[config.mk]
export PLATFORM = asap7
export DESIGN_NAME = rf_write_arbiter
export DESIGN_NICKNAME = d
export VERILOG_FILES = /design/src/rtl/rf_arb_pkg.sv /design/src/rtl/rf_write_arbiter.sv
export SDC_FILE = /design/constraint.sdc
export NUM_CORES = 1
export LEC_CHECK = 0
export ABC_AREA = 1
export BUFFER_PORTS_ARGS = -buffer_cell BUFx2_ASAP7_75t_R
export CAP_MARGIN = 25
export CORE_MARGIN = 0.75
export CORE_UTILIZATION = 32
export CORNER = TC
export CTS_BUF_LIST = BUFx8_ASAP7_75t_R
export CTS_CLUSTER_SIZE = 16
export DETAILED_ROUTE_END_ITERATION = 12
export PLACE_DENSITY_LB_ADDON = 0.12
export SETUP_SLACK_MARGIN = 30.0
export SYNTH_ARGS = -nofsm -noshare
export SYNTH_HDL_FRONTEND = slang
export SYNTH_SLANG_ARGS = --single-unit
[constraint.sdc]
# times in ps, capacitances in fF
create_clock -name clk -period 910 [get_ports clk]
set_input_delay 227.5 -clock clk [delete_from_list [all_inputs] [get_ports clk]]
set_output_delay 227.5 -clock clk [all_outputs]
set_load 2 [all_outputs]
[src/rtl/rf_arb_pkg.sv]
// Shared types for the register-file write arbiter.
// Holds the FSM state, grant-source encoding and starvation default.
package rf_arb_pkg;

  typedef enum logic {
    CLEAR = 1'b0,
    RUN   = 1'b1
  } state_e;

  typedef enum logic {
    SRC_A = 1'b0,
    SRC_B = 1'b1
  } src_e;

  localparam int STARVE_MAX_DEF = 4;

endpackage

[src/rtl/rf_write_arbiter.sv]
// Two-source register-file write arbiter with power-up clear sweep.
// Pipeline writeback (A) has priority; host/debug (B) is forced after starving.
module rf_write_arbiter
  import rf_arb_pkg::*;
#(
  parameter int Dbits      = 32,
  parameter int Nloc       = 32,
  parameter int STARVE_MAX = STARVE_MAX_DEF
) (
  input  logic                    clk,
  input  logic                    reset,
  input  logic                    a_valid,
  output logic                    a_ready,
  input  logic [$clog2(Nloc)-1:0] a_addr,
  input  logic [Dbits-1:0]        a_data,
  input  logic                    b_valid,
  output logic                    b_ready,
  input  logic [$clog2(Nloc)-1:0] b_addr,
  input  logic [Dbits-1:0]        b_data,
  output logic                    rf_wr,
  output logic [$clog2(Nloc)-1:0] rf_waddr,
  output logic [Dbits-1:0]        rf_wdata,
  output logic                    grant_src,
  output logic                    init_done
);

  localparam int AW = $clog2(Nloc);
  localparam int SW = $clog2(STARVE_MAX + 1);

  state_e          state_q, state_d;
  logic [AW-1:0]   clr_q, clr_d;
  logic [SW-1:0]   starve_q, starve_d;
  logic            wr_q, wr_d;
  logic [AW-1:0]   waddr_q, waddr_d;
  logic [Dbits-1:0] wdata_q, wdata_d;
  src_e            src_q, src_d;
  logic            done_q, done_d;

  logic run;
  logic force_b;
  logic a_hs;
  logic b_hs;

  assign run     = (state_q == RUN);
  assign force_b = b_valid && (starve_q == SW'(STARVE_MAX));
  assign a_ready = run && !force_b;
  assign b_ready = run && (!a_valid || force_b);
  assign a_hs    = a_valid && a_ready;
  assign b_hs    = b_valid && b_ready;

  always_comb begin
    state_d  = state_q;
    clr_d    = clr_q;
    starve_d = starve_q;
    wr_d     = 1'b0;
    waddr_d  = waddr_q;
    wdata_d  = wdata_q;
    src_d    = src_q;
    done_d   = done_q;
    unique case (state_q)
      CLEAR: begin
        clr_d = clr_q + AW'(1);
        if (clr_q == '1) begin
          state_d = RUN;
          done_d  = 1'b1;
        end
      end
      RUN: begin
        // Starvation only accrues once arbitration is live.
        if (b_hs || !b_valid) begin
          starve_d = '0;
        end else if (starve_q != SW'(STARVE_MAX)) begin
          starve_d = starve_q + SW'(1);
        end
        unique case (1'b1)
          a_hs: begin
            wr_d    = (a_addr != '0);
            waddr_d = a_addr;
            wdata_d = a_data;
            src_d   = SRC_A;
          end
          b_hs: begin
            wr_d    = (b_addr != '0);
            waddr_d = b_addr;
            wdata_d = b_data;
            src_d   = SRC_B;
          end
          default: ;
        endcase
      end
    endcase
  end

  always_ff @(posedge clk or posedge reset) begin
    if (reset) begin
      state_q  <= CLEAR;
      clr_q    <= '0;
      starve_q <= '0;
      wr_q     <= 1'b0;
      waddr_q  <= '0;
      wdata_q  <= '0;
      src_q    <= SRC_A;
      done_q   <= 1'b0;
    end else begin
      state_q  <= state_d;
      clr_q    <= clr_d;
      starve_q <= starve_d;
      wr_q     <= wr_d;
      waddr_q  <= waddr_d;
      wdata_q  <= wdata_d;
      src_q    <= src_d;
      done_q   <= done_d;
    end
  end

  // Clear sweep writes straight from the counter so address 0 lands
  // in the very first cycle after reset release.
  assign rf_wr     = run ? wr_q : !reset;
  assign rf_waddr  = run ? waddr_q : clr_q;
  assign rf_wdata  = run ? wdata_q : '0;
  assign grant_src = src_q;
  assign init_done = done_q;

endmodule
=== After elaboration in Yosys (flattened, before gate mapping) ===
Cells that the tools add are included.

* Output and inout port bits: 42
* Logic and storage cells: 44
* Register bits after elaboration: 49
* Input port bits: 78

* Equality and inequality tests: 3
* $add $sub $neg: 2
* Bitwise logic cells: 1
* Reduce and logical (&&, ||, !) cells: 18
* Muxes and demuxes: 12

{| class="wikitable"
|+ Operators by type and width
! operator !! count
|-
| 32-bit case mux with 2 select lines || 1
|-
| 32-bit 2-to-1 mux || 1
|-
| 5-bit case mux with 2 select lines || 1
|-
| 5-bit nonzero test || 2
|-
| 3-bit 2-to-1 mux || 2
|-
| 2-bit AND reduction || 3
|-
| 5-bit by 1-bit adder with 5-bit output, second input constant || 1
|-
| 5-bit equality test, second input constant || 1
|-
| 1-bit logical AND || 5
|-
| 5-bit 2-to-1 mux || 1
|-
| 1-bit logical NOT || 4
|-
| 1-bit 2-to-1 mux || 4
|-
| 1-bit case mux with 2 select lines || 2
|-
| 2-bit nonzero test || 2
|-
| 3-bit by 1-bit adder with 3-bit output, second input constant || 1
|-
| 3-bit equality test, second input constant || 1
|-
| 3-bit inequality test, second input constant || 1
|-
| 1-bit logical OR || 2
|-
| 1-bit NOT || 1
|}

=== Logic depth before layout (Yosys ltp) ===
Gate-level depths: netlist of run 1.

* Word-level depth: 8
* Mapped depth: 9

=== Worst setup path before layout of run 1 ===
Ideal clock, no wire load.

* Kind: input-to-output
* Start point: input port reset
* End point: output port rf_wr
* Path buffers: 0
* Stages on the path: 2
* Setup slack: 253.4 ps
* Arrival: 429.1 ps
* Required time: 682.5 ps
* Cells stage by stage: INVx1 > AO21x1

* Word-level cells in the longest chain between the ends: 2

{| class="wikitable"
|+ Ends and longest elaborated chain
! item !! RTL line !! source
|-
| start: declaration || rf_write_arbiter.sv:11 || <nowiki>input logic reset,</nowiki>
|-
| 1-bit logical NOT || rf_write_arbiter.sv:118 || <nowiki>assign rf_wr = run ? wr_q : !reset;</nowiki>
|-
| 1-bit 2-to-1 mux || rf_write_arbiter.sv:118 ||
|-
| end: declaration || rf_write_arbiter.sv:20 || <nowiki>output logic rf_wr,</nowiki>
|}

Every way passes these cells.

=== Worst setup path after layout of run 1 ===
* Start point: input port b_valid
* End point: output port b_ready

* Word-level cells in the longest chain between the ends: 3

{| class="wikitable"
|+ Ends and longest elaborated chain
! item !! RTL line !! source
|-
| start: declaration || rf_write_arbiter.sv:16 || <nowiki>input logic b_valid,</nowiki>
|-
| 1-bit logical AND || rf_write_arbiter.sv:45 || <nowiki>assign force_b = b_valid && (starve_q == SW'(STARVE_MAX));</nowiki>
|-
| 1-bit logical OR || rf_write_arbiter.sv:47 || <nowiki>assign b_ready = run && (!a_valid || force_b);</nowiki>
|-
| 1-bit logical AND || rf_write_arbiter.sv:47 ||
|-
| end: declaration || rf_write_arbiter.sv:17 || <nowiki>output logic b_ready,</nowiki>
|}

Every way passes these cells.

==> flow_summary.ini, run 1 <==
[power_and_ir_drop]
p_leak_uw = 0.0399
power.density_nw_per_um2 = 2420
ir_worst_vdd_uv = 899

[clocking]
cts_tree = built
cts_buffer_depth = 2
cts_inserted_buffers = 5
cts_resized = 0
ctsHoldBuffers = 0
clock_latency_ps = 50
clock-sinks = 49
cts_setup_buffers = 0
cts_htree_levels = 2
path_clk_slew_ps = 19
root_buffer = BUFx8

[drt]
drt.antenna.violating_nets = 0
totalWireLength_mm = 1.18
drt_iter0_markers = 60
m2Wirelength_microns = 482
viasPerCell = 5.74
dr.pass1.iters = 3
drc_errors = 0
avgRoutedWirePerCell_microns = 1.75
wl_m3_microns = 557
wl_m4_microns = 74
vias = 3861

[final_layout]
diodes = 0
layout_common_cells = BUFx2, NOR2x1, INVx1
multi_input_area_sq_um = 27.7
drive_above_1_share_pct = 24.9
fin_nets = 656
n_fill_cell = 912
area_delta_synth_final_pct = 23.5
layout_commonest_cell = BUFx2
utilization_pct = 40.2
seqCellArea_sq_um = 18.6

[synthesis]
synth_seq_cells = 49
syn-mean-instance-area_sq_um = 0.124
ys_warn_count = 1
syn-instance-count = 425
netlist_area_sq_um = 52.9
seq_area_frac_synth_pct = 35.1
synthDistinctLibCells = 23

[floorplan]
fp.coreArea_sq_um = 162
chipHeight_microns = 14.4
fp-row-count = 47
die_w_microns = 14.4
initial_utilization_pct = 32.6
ios = 120
die_area_sq_um = 206

[sta]
worst_pin_slew_ps = 226
slew_headroom_pct = 29.4
fmax_ghz = 1.70
slew_violations = 0
rsz0062_at_grt = no
period_share_pct = 64.7
setup_viol = 0
min_period_ps = 588
hold_viol = 0
fin_skew_ps = 2.59
tns_ps = 0
layout_setup_ws_ps = 322

[setup_path]
crit_path_start = b_valid
timing.rr.start = starve_q[0]
crit_required_ps = 683
crit_fanout = 5
rr_worst_depth = 6
crit_type = in -> out
cp-start-kind = primary input
rrSetupSlack_ps = 474
critical_path_arrival_ps = 361
reg2reg_to = wdata_q[0]
crit_path_end_kind = output port
endpoint = b_ready

[grt]
grt_usage_pct = 7.11
grt_max_degree = 83
grt_pass1_wl_mm = 1.85
grt_pass1_vias = 3912
overflow = 0

[placed_design]
place.gp.congestion = 0.521
dp_slack_ps = 298
port_buffers = 119
dp_hpwl_microns = 781

[status]
status = finished, final reports clean

[flow_run]
drv_cap = 0

[worst_hold_path]
min_path_type = reg -> reg
state kept, by name, indices dropped and copies added, names as in the netlist:
name	count
wdata_q	32
clr_q	5
waddr_q	5
starve_q	3
grant_src	1
init_done	1
run	1
wr_q	1
per-layer routing:
metal | vias to the layer above | global-route usage (%) | share of wire, %
M6 | 0 | 0 | 0
M3 | 170 | 13.9 | 47
M5 | 0 | 2.88 | 5.3
M7 | - | 0 | 0
M1 | 1520 | - | -
M2 | 2097 | 15.6 | 41
M4 | 74 | 2.39 | 6.3
worst min-delay path by stage:
stage	slack, ps	endpoint	depth (start not counted)	from
2_1_floorplan	68	starve_q[0]	1	starve_q[0]
3_3_place_gp	69	init_done	2	init_done
3_5_place_dp	69	init_done	2	init_done
4_1_cts	69	init_done	2	init_done
5_1_grt	72	init_done	2	init_done
6_report	69	init_done	2	init_done
through the flow:
step | hold WS [ps] | total power (uW) | std cells | cell area, sq um
floorplan | 68.5 | 99.9 | 473 | 55.0
global placement | 69.1 | 115 | 665 | 64.1
detailed placement | 68.6 | 115 | 665 | 64.1
CTS | 68.8 | 160 | 673 | 65.3
global route | 71.5 | 165 | 673 | 65.3
finish | 68.6 | 158 | 673 | 65.3
layout make-up:
cell class                 count  area share [%]
timing repair buffer         124            14.0
clock inverter                 2           0.179
multi-input combinational    262            42.4
tap                           94            4.20
sequential                    49            28.4
clock buffer                   6            1.61
inverter                      87            5.89
tie                           49            3.28
synthesized netlist by cell type:
cell         count  share of area, %
OR4x1            3              0.58
DFFASRHQNx1     49                35
INVx1           86               7.1
XNOR2x2          1              0.30
BUFx6f           9               2.5
NAND2x2          1              0.28
BUFx12f          1              0.50
AOI21x1          7               1.5
AND2x2           1              0.17
NAND2x1         44               7.3
INVx3            1              0.14
TIEHIx1          1             0.083
AND3x1           1              0.17
AO21x1          10               1.7
NOR2x1         111                18
OAI21x1         36               7.9
OA21x2           3              0.58
BUFx2           13               1.8
BUFx3            3              0.50
OR3x1            1              0.17
XOR2x2           4               1.2
NAND3x2          1              0.55
NOR3x1          38                12
where the power goes:
part | leakage, uW | internal, uW | switching [uW]
clock network | 0.00153 | 23.1 | 22.2
registers | 0.00846 | 56.7 | 4.96
logic | 0.0299 | 21.6 | 29.6
total | 0.0399 | 101 | 56.8
kinds of logic (layout without fill, tap and decap cells):
family | after synthesis | after routing | share of synthesized area (%)
other | 1 | 49 | 0.0827
buffers and inverters | 113 | 219 | 12.5
AOI/OAI and AO/OA | 56 | 56 | 11.7
and+or+nand+nor | 201 | 201 | 39.1
DFF | 49 | 49 | 35.1
xor gates and xnor gates | 5 | 5 | 1.52
critical path, cell delays in order:
cell and delay, ps:
BUFx2 29, INVx3 16, NOR2x1 12, AOI21x1 24, NOR2x1 18, BUFx2 32
No activity file was read; power rests on OpenSTA's default activity.
==> run 2: changes to the inputs <==
Clock period 910 ps to 500 ps, I/O delays scaled along.
==> flow_summary.ini, run 2 (same netlist as run 1, synthesis figures left out) <==
[sta]
hold_viol = 0
fin_skew_ps = 2.67
tns_ps = 0
layout_setup_ws_ps = 112
fmax_ghz = 2.58
setup_viol = 0
worst_pin_slew_ps = 196
period_share_pct = 77.6
rsz0062_at_grt = no
hold_slack_ps = 68.1
min_period_ps = 388
slew_violations = 0
slew_headroom_pct = 38.8

[setup_path]
cpPeakStageDelay_ps = 64
crit_type = reg -> out
critical_path_arrival_ps = 263
cp-start-kind = flip-flop
cp_top_family = buffers and inverters
crit_chain = BUFx10 > NOR2x1 > AO21x1 > BUFx2
rr_worst_depth = 5
crit_path_top_delay_cell = DFFASRHQNx1
crit_fanout = 82
crit_required_ps = 375
crit_path_end_kind = output port
critical_path_buf_inv_count = 2
cp_num_cells = 4

[clocking]
ctsHoldBuffers = 0
cts_inserted_buffers = 5
cts_setup_buffers = 0
cts_resized = 0
clock-sinks = 49
cts_buffer_depth = 2
clock_latency_ps = 50
cts_tree = built
path_clk_slew_ps = 18
cts_htree_levels = 2
root_buffer = BUFx8

[final_layout]
layout_common_cells = BUFx2, NOR2x1, INVx1
reg.largest.list = wdata_q: 32 flops, clr_q: 5 flops, waddr_q: 5 flops
drive_above_1_share_pct = 25.0
regMostFlops = wdata_q
fin_nets = 657
layout_commonest_cell = BUFx2
diodes = 0
largest_reg_flops = 32
area_delta_synth_final_pct = 24.0
fin_area_sq_um = 65.6

[placed_design]
dpl_cell_area_sq_um = 64.4
dp_slack_ps = 118
place.gp.congestion = 0.522
dp_hpwl_microns = 803
port_buffers = 119

[drt]
wl_m3_microns = 550
wl_m4_microns = 76
dr.pass1.iters = 2
totalWireLength_mm = 1.18
viasPerCell = 5.75
drc_errors = 0
avgRoutedWirePerCell_microns = 1.75
top_layer_used = M5
drt.antenna.violating_nets = 0
m2Wirelength_microns = 495
drt_iter0_markers = 25
vias = 3878

[worst_hold_path]
holdPathStages = 2
min_path_type = reg -> reg

[power_and_ir_drop]
ir_worst_vdd_uv = 1540
p_leak_uw = 0.0405
total_power_uw = 288
power.density_nw_per_um2 = 4400

[floorplan]
die_area_sq_um = 206
ios = 120
initial_utilization_pct = 32.6
fp-row-count = 47
fp.coreArea_sq_um = 162
die_w_microns = 14.4
chipHeight_microns = 14.4

[grt]
grt_max_degree = 83
grt_pass1_wl_mm = 1.89
overflow = 0
grt_usage_pct = 7.24
grt_pass1_vias = 3972

[flow_run]
drv_cap = 0

[status]
status = finished, final reports clean
run 2: worst reg2reg max path, stage by stage, from the launching register on:
cell	delay (ps)
DFFASRHQNx1	64
INVx1	53
NAND3x2	86
BUFx6f	53
NOR2x1	25
OAI21x1	16
run 2: power breakdown:
group	internal, uW	switching (uW)
registers	103	9.08
clock network	42.1	40.3
logic	39.4	54.4
total	185	104
run 2: worst paths after layout:
kind	from	endpoint	slack, ps
setup / recovery	run	rf_wr	112
max in group asynchronous	reset	wr_q	339
min in group asynchronous	reset	wdata_q[22]	130
setup reg to reg	run	wdata_q[24]	186
hold reg to reg	init_done	init_done	68
hold / removal	init_done	init_done	68
run 2: final cells by class:
type	count	area, sq um
clock buffer	6	1.05
clock inverter	2	0.117
tie	49	2.14
multi-input combinational	262	27.7
tap	94	2.74
timing repair buffer	125	9.43
sequential	49	18.6
inverter	87	3.85
fill	914	96.8
run 2: per-stage QoR:
stage,utilization [%],std cells
2_1_floorplan,-,473
3_3_place_gp,39.7,666
3_5_place_dp,39.7,666
4_1_cts,40.4,674
5_1_grt,40.4,674
6_report,40.4,674
run 2: layer usage:
metal | track usage (%) | vias up
M7 | 0 | -
M6 | 0 | 0
M5 | 2.78 | 0
M4 | 2.03 | 77
M3 | 14.0 | 212
M2 | 16.5 | 2068
M1 | - | 1521
==> run 3: changes to the inputs <==
Clock period 500 ps to 340 ps, I/O delays scaled along.
==> flow_summary.ini, run 3 (same netlist as run 1, synthesis figures left out) <==
[grt]
grt_pass1_wl_mm = 1.96
grt_max_degree = 50
grt_usage_pct = 7.61
grt_pass1_vias = 3987
overflow = 0

[final_layout]
layout_common_cells = NOR2x1, BUFx2, INVx1
regMostFlops = wdata_q
drive_above_1_share_pct = 27.7
layout_commonest_cell = NOR2x1
utilization_pct = 42.4
n_fill_cell = 924
largest_reg_flops = 32
diodes = 0
fin_nets = 673
area_delta_synth_final_pct = 30.2
seqCellArea_sq_um = 18.6
reg.largest.list = wdata_q: 32 flops, clr_q: 5 flops, waddr_q: 5 flops
multi_input_area_sq_um = 27.8

[clocking]
cts_htree_levels = 2
cts_tree = built
ctsHoldBuffers = 0
root_buffer = BUFx8
clock-sinks = 49
cts_buffer_depth = 2
path_clk_slew_ps = 19
clock_latency_ps = 50
cts_inserted_buffers = 5

[drt]
drc_errors = 0
totalWireLength_mm = 1.26
m2Wirelength_microns = 509
vias = 3898
avgRoutedWirePerCell_microns = 1.82
viasPerCell = 5.65
wl_m3_microns = 591
wl_m4_microns = 88
drt_iter0_markers = 36
drt.antenna.violating_nets = 0
dr.pass1.iters = 2

[sta]
setup_viol = 0
hold_slack_ps = 55.2
hold_viol = 0
fmax_ghz = 3.24
tns_ps = 0
slew_headroom_pct = 53.0
worst_pin_slew_ps = 150
min_period_ps = 309
slew_violations = 0
rsz0062_at_grt = yes
fin_skew_ps = 3.15
period_share_pct = 90.7

[floorplan]
ios = 120
die_w_microns = 14.4
fp-row-count = 47
chipHeight_microns = 14.4
fp.coreArea_sq_um = 162
initial_utilization_pct = 32.6
die_area_sq_um = 206

[worst_hold_path]
holdPathStages = 3
min_path_type = in -> reg
min_to = wdata_q[6]
hp-start = b_data[6]

[setup_path]
reg2reg_to = wdata_q[31]
critical_path_arrival_ps = 224
crit_path_end_kind = output port
timing.rr.start = starve_q[0]
crit_type = reg -> out
rrSetupSlack_ps = 64
cp-start-kind = flip-flop
crit_fanout = 6
crit_required_ps = 255
rr_worst_depth = 7

[placed_design]
place.gp.congestion = 0.512
port_buffers = 119
dp_hpwl_microns = 819

[flow_run]
drv_cap = 0

[power_and_ir_drop]
ir_worst_vdd_uv = 1990
power.density_nw_per_um2 = 6180
p_leak_uw = 0.0491

[status]
status = finished, final reports clean
==> run 3: changes by cell type in the layout (fill, tap and decap cells not counted), sizes merged <==
cell	delta
INV	+1
BUF	+15
==> run 3: area by class of cell <==
cell class | count | area share [%]
multi-input combinational | 262 | 40.3
sequential | 49 | 27.0
timing repair buffer | 141 | 18.3
inverter | 87 | 5.70
tap | 94 | 3.98
tie | 49 | 3.11
clock buffer | 5 | 1.27
clock inverter | 3 | 0.296
==> run 3: power breakdown <==
group | leakage, uW | internal [uW] | switching, uW
combinational | 0.0393 | 64.6 | 83.2
clock | 0.00140 | 53.3 | 60.7
sequential | 0.00846 | 152 | 12.2
total | 0.0491 | 270 | 156
==> run 3: how the worst max path moves through the flow <==
| stage | cells past startpoint | end | startpoint | slack, ps |
|---|---|---|---|---|
| after floorplan | 4 | rf_wdata[10] | run | 49 |
| after global placement | 6 | b_ready | b_valid | 42 |
| after detailed placement | 6 | b_ready | b_valid | 39 |
| after CTS | 5 | rf_waddr[2] | run | 28 |
| after global routing | 5 | rf_wr | run | 25 |
| final | 5 | rf_wr | run | 31 |
==> run 3: per-stage QoR <==
stage / cells / cell area [sq um] / setup WS [ps] / total power (uW)
after floorplan: 473 / 55.0 / 49.0 / 267
after global placement: 669 / 65.1 / 42.2 / 308
after detailed placement: 669 / 65.1 / 39.4 / 308
after CTS: 685 / 67.7 / 28.5 / 427
after global routing: 690 / 68.9 / 24.8 / 444
final: 690 / 68.9 / 31.5 / 426
==> run 3: per-layer routing <==
metal,global-route usage (%),share of wire (%),vias to the layer above
M6,0,0,0
M2,17.0,41,2057
M1,-,-,1553
M5,2.96,5.3,0
M3,15.1,47,212
M4,2.10,7.0,76
M7,0,0,-
==> run 3: timing repair <==
action	in CTS	in global routing
resized for setup	3	17
setup buffers	5	3
hold endpoints to repair	0	0
pin swaps	0	1
cloned	3	2
endpoints found under the setup margin	40	16
==> run 3: critical path, stage by stage, from the launching register on <==
cell and delay, ps:
DFFASRHQNx1 60, BUFx6f 27, BUFx24 28, NOR2x1 11, AO21x1 25, BUFx3 21
